--- src/rtl/peak_meter15.sv ---
// peak_meter15: per-channel peak-hold/decay level meter.
// Stage 1 registers the saturated 15-bit magnitude of each signed sample.
// Stage 2 compares it against the held peak and runs the IDLE/HOLD/DECAY
// envelope FSM.
// Optional macro PEAK_OVER_STICKY_EN: when defined, 'over' latches until
// clr/rst. Otherwise it pulses with the peak_vld of the clipped sample.
module peak_meter15 #(
    parameter int HOLD_SMPLS  = 1024,
    parameter int DECAY_SHIFT = 6
) (
    input  logic        clk,
    input  logic        rst,
    input  logic        smpl_vld,
    input  logic [15:0] smpl,
    input  logic        clr,
    output logic [14:0] peak,
    output logic        peak_vld,
    output logic        over,
    output logic        hold_active
);

    localparam int CNT_W = $clog2(HOLD_SMPLS);
    localparam logic [CNT_W-1:0] CNT_LAST = CNT_W'(HOLD_SMPLS - 1);

    typedef enum logic [1:0] {
        IDLE  = 2'd0,
        HOLD  = 2'd1,
        DECAY = 2'd2
    } state_t;

    // Stage-1 signals
    logic [15:0] abs_d;
    logic [14:0] mag_d;
    logic        clip_d;
    logic [14:0] mag_q;
    logic        clip_q;
    logic        mag_vld_q;

    // Stage-2 signals
    state_t          state_q;
    logic [14:0]     peak_q;
    logic [CNT_W-1:0] cnt_q;
    logic            peak_vld_q;
    logic            over_q;
    logic            hold_q;

    logic            mag_gt;
    logic            mag_eq;
    logic [14:0]     step_d;
    logic [14:0]     decay_d;

    // Absolute value with saturation; -32768 has no 15-bit magnitude.
    always_comb begin
        abs_d  = smpl[15] ? (~smpl + 16'd1) : smpl;
        mag_d  = abs_d[15] ? 15'h7FFF : abs_d[14:0];
        clip_d = (mag_d == 15'h7FFF);
    end

    // Stage 1: capture magnitude and clip flag of each qualified sample.
    always_ff @(posedge clk) begin
        if (rst) begin
            mag_q     <= '0;
            clip_q    <= 1'b0;
            mag_vld_q <= 1'b0;
        end else if (clr) begin
            // Drop both the in-flight sample and any coincident new one.
            mag_vld_q <= 1'b0;
        end else begin
            mag_vld_q <= smpl_vld;
            if (smpl_vld) begin
                mag_q  <= mag_d;
                clip_q <= clip_d;
            end
        end
    end

    // Magnitude comparator and decay target; step is at least 1, result
    // is clamped at the incoming magnitude so it never underflows.
    always_comb begin
        mag_gt = (mag_q > peak_q);
        mag_eq = (mag_q == peak_q);
        step_d = peak_q >> DECAY_SHIFT;
        if (step_d == '0) begin
            step_d = 15'd1;
        end
        if (step_d > peak_q) begin
            decay_d = '0;
        end else begin
            decay_d = peak_q - step_d;
        end
        if (decay_d < mag_q) begin
            decay_d = mag_q;
        end
    end

    // Stage 2: envelope FSM with registered outputs.
    always_ff @(posedge clk) begin
        if (rst || clr) begin
            state_q    <= IDLE;
            peak_q     <= '0;
            cnt_q      <= '0;
            peak_vld_q <= 1'b0;
            over_q     <= 1'b0;
            hold_q     <= 1'b0;
        end else begin
            peak_vld_q <= mag_vld_q;
`ifdef PEAK_OVER_STICKY_EN
            over_q     <= over_q | (mag_vld_q & clip_q);
`else
            over_q     <= mag_vld_q & clip_q;
`endif
            if (mag_vld_q) begin
                case (state_q)
                    IDLE: begin
                        if (mag_gt) begin
                            peak_q  <= mag_q;
                            cnt_q   <= '0;
                            state_q <= HOLD;
                            hold_q  <= 1'b1;
                        end
                    end
                    HOLD: begin
                        if (mag_gt) begin
                            peak_q <= mag_q;
                            cnt_q  <= '0;
                        end else if (mag_eq) begin
                            cnt_q <= '0;
                        end else if (cnt_q == CNT_LAST) begin
                            // Peak is kept for this sample; decay starts next.
                            cnt_q   <= '0;
                            state_q <= DECAY;
                            hold_q  <= 1'b0;
                        end else begin
                            cnt_q <= cnt_q + 1'b1;
                        end
                    end
                    DECAY: begin
                        if (mag_gt || mag_eq) begin
                            peak_q  <= mag_q;
                            cnt_q   <= '0;
                            state_q <= HOLD;
                            hold_q  <= 1'b1;
                        end else begin
                            peak_q <= decay_d;
                            if (decay_d == '0) begin
                                state_q <= IDLE;
                            end
                        end
                    end
                    default: begin
                        state_q <= IDLE;
                        peak_q  <= '0;
                        cnt_q   <= '0;
                        hold_q  <= 1'b0;
                    end
                endcase
            end
        end
    end

    assign peak        = peak_q;
    assign peak_vld    = peak_vld_q;
    assign over        = over_q;
    assign hold_active = hold_q;

endmodule

--- config.mk ---
export PLATFORM = asap7
export DESIGN_NAME = peak_meter15
export DESIGN_NICKNAME = d
export VERILOG_FILES = /design/src/rtl/peak_meter15.sv
export SDC_FILE = /design/constraint.sdc
export NUM_CORES = 1
export LEC_CHECK = 0
export BUFFER_PORTS_ARGS = -buffer_cell BUFx2_ASAP7_75t_R
export CAP_MARGIN = 20
export CELL_PAD_IN_SITES_DETAIL_PLACEMENT = 1
export CELL_PAD_IN_SITES_GLOBAL_PLACEMENT = 1
export CORE_MARGIN = 1.2
export CORE_UTILIZATION = 49
export CORNER = TC
export DETAILED_ROUTE_END_ITERATION = 8
export MAX_ROUTING_LAYER = M5
export PLACE_DENSITY_LB_ADDON = 0.1
export SYNTH_ARGS = -nofsm -noshare
export SYNTH_HDL_FRONTEND = slang
export SYNTH_SLANG_ARGS = --single-unit
--- constraint.sdc ---
# times in ps, capacitances in fF
create_clock -name clk -period 690 [get_ports clk]
set_input_delay 34.5 -clock clk [delete_from_list [all_inputs] [get_ports clk]]
set_output_delay 34.5 -clock clk [all_outputs]
set_load 0.5 [all_outputs]
==> results.cfg, run 1 <==
[drt]
wl_per_cell_um = 2.65
antenna_left = 0
drt-total-wl_um = 1950
viasPerCell = 8.35
firstDrtPassIters = 4
vias = 6149
drc = 0
drt_iter0_markers = 160

[synthesis]
synth_warnings = 1
ys_seq_area_share_pct = 18.5
synth_area_um2 = 74.1
synth_flop_cell = DFFHQNx1
synth_area_per_cell_um2 = 0.117
ys_types = 42
netlist.area_leader.share_pct = 18.5
async_flop_share_pct = 0
synth_top_area_cell = DFFHQNx1
ys_top_cells_by_count = INVx1, DFFHQNx1, OR3x1, AO21x1
ys_ff_latch = 47
synth_area_leaders = DFFHQNx1, XNOR2x2, OR3x1
synth_fp_nets = 656
yosysMostFrequentCell = INVx1
syn_inst = 635

[timing]
min_period_over_period_pct = 94.4
hold_viol_final = 0
max_freq_mhz = 1530
setup_slack_ps = 38.3
setup_viol = 0
maxSlewViolCount = 0
fin_skew_ps = 4.69
worstMarginPinSlew_ps = 234
min_period_ps = 652
maxSlewHeadroom_pct = 26.9
rsz0062_at_grt = no
tns_ps = 0
whs_ps = 13.9

[die]
die_w_um = 14.7
core_um2 = 145
num_rows = 44
fp.dieH_um = 14.7
ios = 38
initial_core_util_pct = 51.1
dieArea_um2 = 216

[worst_setup_path]
path_cells = XNOR2x2 > AND2x2 > OA211x2 > AOI22x1 > AND3x1 > OR3x1 > AND5x1 > AND5x1 > AO31x2 > NOR2x1 > AND2x2 > OR3x1 > AOI221x1
worstReg2RegEnd = peak[9]
cp.arrival_ps = 695
cp-start-kind = register
cp-end-kind = register
cp_slowest_cell = DFFHQNx1
critPathMaxFanout = 14
regToRegStartpoint = peak[3]
rr_worst_depth = 13
r2r_slack_ps = 38
worstSetupPathType = reg2reg
crit_required_ps = 733
critical-path-max-stage-delay_ps = 91

[min_path]
holdPathStages = 2
hp-class = in2reg
holdCritStartpoint = rst
hold_path_end = mag_q[4]

[layout]
finalNonFillerCells = 736
layout-area-overhead-vs-synth_pct = 5.36
fillCellCount = 1055
num_antenna_cells = 0
drive_gt1_share_pct = 34.1
layout.nets = 668

[grt]
track_usage_pct = 14.2
grt_pass1_vias = 5720
grt_pass1_wl_um = 3000
grt_start_max_net_pins = 23
grt.overflow.total = 0

[clocking]
post-cts-setup-buffers = 0
cts_sinks = 47
cts_root_buf = BUFx4
cts.reportedPaths.clkPinSlew_ps = 31
cts-resized-gates = 0
cts_buffer_depth = 2
holdBufCountCts = 0
numCtsBuffers = 5
cts_tree = done
clk_latency_ps = 61
cts_htree_levels = 2

[place]
portBuffers = 37
hpwlAfterDp_um = 1550
place_inst = 728
pre_cts_slack_ps = 55.0
place.gp.congestion = 0.658

[power_and_ir_drop]
ir_drop_mv = 1.31
power_uw = 321
p_per_area_mw_per_mm2 = 4110
power_leakage_uw = 0.0710

[status]
outcome = complete, no violations

[job]
drv_cap = 0
## power breakdown
group	leakage (uW)	total, uW	switching, uW	internal, uW
sequential	0.0104	89.2	5.60	83.6
combinational	0.0591	172	93.2	79.1
clock	0.00153	59.1	29.8	29.3
## layout make-up
type,instances,area [um^2],area share (%)
flip-flops and latches,47,13.7,17.6
multi-input cells,477,53.6,68.7
well taps,88,2.57,3.29
inverters,65,2.89,3.70
repair buffers,51,3.92,5.03
clock buffers,6,0.948,1.21
clock inverters,2,0.394,0.505
## placed cells by master, fill, tap and decap left out, types with 9 or more instances in the layout
master and instances:
AND2x2 38, AND3x1 36, AND4x1 12, AO21x1 41, AOI211x1 14, AOI21x1 30, AOI221x1 11, BUFx2 37
BUFx3 14, DFFHQNx1 47, INVx1 62, MAJx2 9, NAND2x1 31, NOR2x1 19, OA211x2 21, OA21x2 38
OAI21x1 19, OR3x1 45, OR4x1 14, XNOR2x2 30
## state kept, by name, indices dropped and copies added (netlist names)
register,count
peak,15
peak_vld,1
mag_vld_q,1
over,1
clip_q,1
cnt_q,10
mag_q,15
hold_active,1
state_q,2
## kinds of logic (layout without fill, tap and decap cells)
family	count (synthesis)	in the layout	synth area share [%]
DFF	47	47	18.5
buffers and inverters	111	124	9.12
and+or+nand+nor	219	219	27.3
AOI/OAI and AO/OA	214	214	35.8
adders and majority gates	10	10	1.87
xor gates and xnor gates	34	34	7.38
## how the worst max path moves through the flow
| stage | start | endpoint | slack (ps) | cells after the start |
|---|---|---|---|---|
| 2_1_floorplan | peak[13] | peak[4] | 71 | 21 |
| 3_3_place_gp | peak[7] | state_q[1] | 66 | 17 |
| 3_5_place_dp | peak[7] | state_q[1] | 55 | 17 |
| 4_1_cts | peak[7] | state_q[1] | 51 | 17 |
| 5_1_grt | peak[3] | peak[10] | 31 | 13 |
| 6_report | peak[3] | peak[9] | 38 | 13 |
## metrics by stage
step	cell area [um^2]	util [%]
6_report	78.0	53.8
3_3_place_gp	76.7	52.9
4_1_cts	78.0	53.8
3_5_place_dp	76.7	52.9
2_1_floorplan	74.1	-
5_1_grt	78.0	53.8
## layer usage
metal | vias to the layer above | global-route usage (%) | wire [um]
M7 | - | - | 0
M6 | 0 | - | 0
M5 | 0 | 1.90 | 45
M4 | 48 | 2.37 | 161
M3 | 335 | 22.4 | 962
M2 | 3444 | 25.9 | 780
M1 | 2322 | - | -
## worst max-delay path, delay by kind of cell (launching register included)
| kind | cells | cell delay [ps] |
|---|---|---|
| AND/OR/NAND/NOR | 8 | 322 |
| XOR/XNOR | 1 | 56 |
| flip-flops | 1 | 91 |
| AO/OA/AOI/OAI | 4 | 153 |
No activity file was read; power rests on OpenSTA's default activity.
==> inputs of run 2 (changes only) <==
--- a/config.mk
+++ b/config.mk
@@ -5,12 +5,13 @@
 export SDC_FILE = /design/constraint.sdc
 export NUM_CORES = 1
 export LEC_CHECK = 0
+export ABC_AREA = 1
 export BUFFER_PORTS_ARGS = -buffer_cell BUFx2_ASAP7_75t_R
 export CAP_MARGIN = 20
 export CELL_PAD_IN_SITES_DETAIL_PLACEMENT = 1
 export CELL_PAD_IN_SITES_GLOBAL_PLACEMENT = 1
 export CORE_MARGIN = 1.2
-export CORE_UTILIZATION = 49
+export CORE_UTILIZATION = 48
 export CORNER = TC
 export DETAILED_ROUTE_END_ITERATION = 8
 export MAX_ROUTING_LAYER = M5
==> run 2 against run 1 <==
Compared with the run above:
- critical path depth is 13 higher
- via count is 0.41% higher
- register-to-register slack worse by 12 ps
- die area is 8.4% higher
- clock skew is 0.35 ps higher
- non-clock buffer count is 19 higher
- cell area is 11% higher
- cell count is 17% higher
- routed wire length is 1.1% higher
- critical endpoint is now state_q[1]
==> results.cfg, run 2 <==
[status]
outcome = complete, no violations

[grt]
grt.overflow.total = 0
grt_pass1_wl_um = 3030
track_usage_pct = 13.4
grt_start_max_net_pins = 29
grt_pass1_vias = 5797

[synthesis]
ys_seq_area_share_pct = 17.2
ys_ff_latch = 47
ys_top_cells_by_count = INVx1, NOR2x1, AO21x1, NAND2x1, OAI21x1
synth_area_leaders = DFFHQNx1, NOR2x1, AO21x1
synth_flop_cell = DFFHQNx1
syn_inst = 727
synth_area_um2 = 79.9
synth_fp_nets = 748
netlist.area_leader.share_pct = 17.2
synth_top_area_cell = DFFHQNx1
yosysMostFrequentCell = INVx1
synth_warnings = 1
ys_types = 38
async_flop_share_pct = 0
synth_area_per_cell_um2 = 0.110

[die]
die_w_um = 15.3
ios = 38
fp.dieH_um = 15.3
num_rows = 47
initial_core_util_pct = 49.0
dieArea_um2 = 234
core_um2 = 163

[worst_setup_path]
cp-end-kind = register
cp-start-kind = register
r2r_slack_ps = 26
critPathMaxFanout = 11
cp_slowest_cell = DFFHQNx2
critPathLaunch = peak[10]
crit_required_ps = 749
regToRegStartpoint = peak[10]
critical-path-max-stage-delay_ps = 81
worstSetupPathType = reg2reg
critPathTopFamily = simple AND/OR/NAND/NOR gates
cp.arrival_ps = 722
critPathBufInv = 4
cpMostUsedCell = NAND2x1

[timing]
min_period_over_period_pct = 96.2
setup_viol = 0
min_period_ps = 664
rsz0062_at_grt = no
tns_ps = 0
hold_viol_final = 0
maxSlewHeadroom_pct = 40.0
setup_slack_ps = 26.1
maxSlewViolCount = 0
max_freq_mhz = 1510
fin_skew_ps = 5.04
worstMarginPinSlew_ps = 192

[place]
pre_cts_slack_ps = 11.4
placed_area_um2 = 83.3
place_inst = 837
place.gp.congestion = 0.689
hpwlAfterDp_um = 1630
portBuffers = 37

[layout]
layout.nets = 788
layout-area-overhead-vs-synth_pct = 8.29
finalNonFillerCells = 862
regArea_um2 = 13.7
final_common_cell = INVx1
fillCellCount = 1264
fin_area_um2 = 86.5
mostFrequentLayoutCells = INVx1, NOR2x1, AO21x1, NAND2x1, OAI21x1
multi_input_area_um2 = 57.6
num_antenna_cells = 0
drive_gt1_share_pct = 27.2
fin_util_pct = 53.0

[drt]
viasPerCell = 7.16
m3_length_um = 997
drt_iter0_markers = 87
antenna_left = 0
vias = 6174
drc = 0
firstDrtPassIters = 4
wl_per_cell_um = 2.29
m4_wirelength_um = 129
drt-total-wl_um = 1970
wirelength_m2_um = 815

[power_and_ir_drop]
p_int_uw = 251
power_leakage_uw = 0.0768
ir_drop_mv = 2.29
p_per_area_mw_per_mm2 = 6070
pwr-share-clk_pct = 11.9
pwr-share-comb_pct = 70.8
pwr-share-seq_pct = 17.3
power.switching_uw = 274
p_sw_share_pct = 52.2

[clocking]
clk_latency_ps = 63
cts.reportedPaths.clkPinSlew_ps = 32
cts_buffer_depth = 2
cts_tree = done
cts_sinks = 47
cts_htree_levels = 2
numCtsBuffers = 5
cts_root_buf = BUFx4

[job]
drv_cap = 0

[min_path]
holdCritStartpoint = smpl[0]
hp-class = in2reg
-- run 2: changes by cell type in the layout (fill, tap and decap cells not counted), sizes merged, moves of 12 or more --
cell	previous run	this run
AND2	38	14
AND3	36	12
AND4	12	0
AO21	41	73
BUF	57	76
INV	66	117
NAND2	31	73
NAND3	3	30
NOR2	19	108
OA21	38	24
OAI21	19	50
OR3	45	10
XNOR2	31	6
XOR2	3	36
-- run 2: cells by family (layout without fill, tap and decap cells) --
| logic type | Yosys count | count (layout) | synth area share, % |
|---|---|---|---|
| AO/OA/AOI/OAI | 220 | 220 | 29.7 |
| AND/OR/NAND/NOR | 258 | 260 | 32.5 |
| XOR/XNOR | 42 | 42 | 8.43 |
| flip-flops | 47 | 47 | 17.2 |
| buffers and inverters | 155 | 194 | 11.2 |
| adder cells (fa/ha/maj) | 5 | 5 | 0.913 |
-- run 2: final timing paths --
check,to,cells past startpoint
setup / recovery,state_q[1],26
hold / removal,mag_q[0],3
setup reg to reg,state_q[1],26
hold reg to reg,over,2
-- run 2: power groups by stage --
stage	logic (uW)	registers, uW	clock network, uW
after CTS	356	90.9	63.1
after global placement	349	94.3	0
after detailed placement	354	94.4	0
after global routing	388	91.1	65.5
after floorplan	325	91.0	0
final	372	90.9	62.4
-- run 2: tightest hold or removal path: stages --
cell and delay, ps:
BUFx2 19, NOR2x1 17, AOI21x1 11
-- run 2: timing repair --
action,CTS,global route
setup buffers,0,13
hold buffers,2,0
endpoints found under the hold margin,2,0
endpoints found under the setup margin,0,2
resized for setup,0,6
-- run 2: per-layer routing --
metal,vias up,global-route usage (%),part of all wire [%]
M1,2434,-,-
M2,3426,24.2,41
M3,287,21.9,51
M4,27,1.87,6.5
M5,0,1.44,1.4
M6,0,-,0
M7,-,-,0
-- run 2: area by class of cell --
cell class / count / area share, %
clock buffer: 6 / 1.10
clock inverter: 2 / 0.539
inverter: 116 / 5.97
multi-input combinational: 527 / 66.6
sequential: 47 / 15.9
tap: 94 / 3.17
timing repair buffer: 70 / 6.73
-- run 2: metrics by stage --
| step | power (uW) | hold WS (ps) |
|---|---|---|
| 3_5_place_dp | 448 | 64.9 |
| 5_1_grt | 544 | 1.15 |
| 3_3_place_gp | 444 | 62.8 |
| 2_1_floorplan | 416 | 43.7 |
| 6_report | 525 | 1.73 |
| 4_1_cts | 510 | 0.561 |
==> inputs of run 3 (changes only) <==
--- a/config.mk
+++ b/config.mk
@@ -10,12 +10,14 @@
 export CAP_MARGIN = 20
 export CELL_PAD_IN_SITES_DETAIL_PLACEMENT = 1
 export CELL_PAD_IN_SITES_GLOBAL_PLACEMENT = 1
+export CORE_ASPECT_RATIO = 2
 export CORE_MARGIN = 1.2
 export CORE_UTILIZATION = 48
 export CORNER = TC
 export DETAILED_ROUTE_END_ITERATION = 8
 export MAX_ROUTING_LAYER = M5
 export PLACE_DENSITY_LB_ADDON = 0.1
+export REMOVE_ABC_BUFFERS = 1
 export SYNTH_ARGS = -nofsm -noshare
 export SYNTH_HDL_FRONTEND = slang
 export SYNTH_SLANG_ARGS = --single-unit
==> run 3 against run 2 <==
Compared with the run above:
- setup slack lost 1.5 ps
- clock skew shrank 0.50 ps
- flip-flop and latch count is the same
- largest cell class unchanged
- worst hold slack gained 0.96 ps
- critical path type unchanged
- critical path depth shrank 4
- non-clock buffer count is the same
==> results.cfg, run 3 (synthesized netlist as in run 2, its figures left out) <==
[timing]
worstMarginPinSlew_ps = 208
hold_viol_final = 0
tns_ps = 0
maxSlewViolCount = 0
whs_ps = 2.68
maxSlewHeadroom_pct = 35.0
rsz0062_at_grt = no
fin_skew_ps = 4.54
max_freq_mhz = 1500
min_period_ps = 665
min_period_over_period_pct = 96.4
setup_viol = 0

[clocking]
numCtsBuffers = 5
cts_buffer_depth = 2
cts.reportedPaths.clkPinSlew_ps = 29
cts_tree = done
cts_htree_levels = 2
cts_root_buf = BUFx4
clk_latency_ps = 61
cts_sinks = 47

[grt]
track_usage_pct = 14.2
grt_pass1_wl_um = 3260
grt.overflow.total = 0
grt_start_max_net_pins = 29
grt_pass1_vias = 6259

[die]
ios = 38
dieArea_um2 = 238
initial_core_util_pct = 48.7
core_um2 = 164
fp.dieH_um = 20.6
num_rows = 67
die_w_um = 11.5

[worst_setup_path]
crit_required_ps = 749
critPathTopFamily = simple AND/OR/NAND/NOR gates
r2r_slack_ps = 25
cpMostUsedCell = OAI21x1
cp_slowest_cell = DFFHQNx2
path_cells = NAND2x2 > NOR2x2 > NAND2x2 > AOI21x1 > OAI21x1 > AOI21x1 > NAND3x1 > NOR2x2 > NOR2x1 > NOR2x1 > OAI21x1 > NOR3x1 > NAND3x2 > BUFx6f > BUFx3 > NAND3x1 > NAND2x1 > NOR3x1 > NAND2x1 > OAI21x1 > OAI21x1 > NOR2x2
cp-start-kind = register
cp-end-kind = register
critPathBufInv = 2
worstSetupPathType = reg2reg
critPathMaxFanout = 14
critical-path-max-stage-delay_ps = 75
cp.arrival_ps = 725

[drt]
drt_iter0_markers = 116
viasPerCell = 6.62
antenna_left = 0
drc = 0
drt-total-wl_um = 2140
firstDrtPassIters = 4
wl_per_cell_um = 2.38
vias = 5954

[place]
portBuffers = 37
placed_area_um2 = 84.8
hpwlAfterDp_um = 1830
place.gp.congestion = 0.666

[job]
drv_cap = 0

[layout]
layout-area-overhead-vs-synth_pct = 8.47
drive_gt1_share_pct = 27.4
final_common_cell = INVx1
mostFrequentLayoutCells = INVx1, NOR2x1, AO21x1, NAND2x1, OAI21x1
regArea_um2 = 13.8
layout.nets = 786
num_antenna_cells = 0
fillCellCount = 1276
multi_input_area_um2 = 57.2
fin_area_um2 = 86.6

[power_and_ir_drop]
power_leakage_uw = 0.0761
ir_drop_mv = 2.48
p_per_area_mw_per_mm2 = 5780

[min_path]
hp-class = in2reg

[status]
outcome = complete, no violations
## run 3: cell types whose count changed in the layout (fill, tap and decap cells not counted), sizes merged
cell,delta
NOR2,-2
CKINVDC,-1
INV,+1
## run 3: layout make-up
class                      instances  area share [%]
timing repair buffer              70            6.75
sequential                        47            15.9
inverter                         116            5.96
clock inverter                     2           0.168
tap                              134            4.51
multi-input combinational        525            66.0
clock buffer                       6           0.673
## run 3: through the flow
| step | instances | util (%) | power (uW) | setup WS (ps) |
|---|---|---|---|---|
| finish | 900 | 52.8 | 501 | 24.6 |
| global route | 900 | 52.8 | 518 | 2.29 |
| CTS | 889 | 52.2 | 498 | 11.8 |
| detailed placement | 880 | 51.7 | 455 | 13.2 |
| global placement | 880 | 51.7 | 450 | 19.3 |
| floorplan | 688 | - | 398 | -71.7 |
## run 3: final timing paths
path | startpoint | endpoint | cells after the start
worst min-delay path | smpl[13] | mag_q[13] | 3
worst max register to register | peak[11] | state_q[1] | 22
worst min register to register | clip_q | over | 2
worst max-delay path | peak[11] | state_q[1] | 22
## run 3: worst min-delay path, delay by kind of cell
kind / cells / cell delay [ps]
compound gates: 2 / 27
buf+inv: 1 / 19
## run 3: timing repair
| action | 4_1_cts | 5_1_grt |
|---|---|---|
| resized for setup | 0 | 6 |
| hold endpoints to repair | 1 | 1 |
| endpoints found under the setup margin | 0 | 2 |
| setup buffers | 0 | 10 |
| hold buffers | 1 | 1 |
## run 3: routing by layer
layer | GRT usage [%] | routed length [um]
M4 | 1.43 | 58
M5 | 4.69 | 120
M2 | 16.9 | 636
M3 | 28.7 | 1320
M6 | - | 0
M7 | - | 0
## run 3: report_power, final
group          total (uW)  switching, uW  leakage [uW]  internal, uW
Clock                44.8           29.0      0.000819          15.9
Sequential           91.0           6.28        0.0107          84.7
Combinational         365            233        0.0646           132
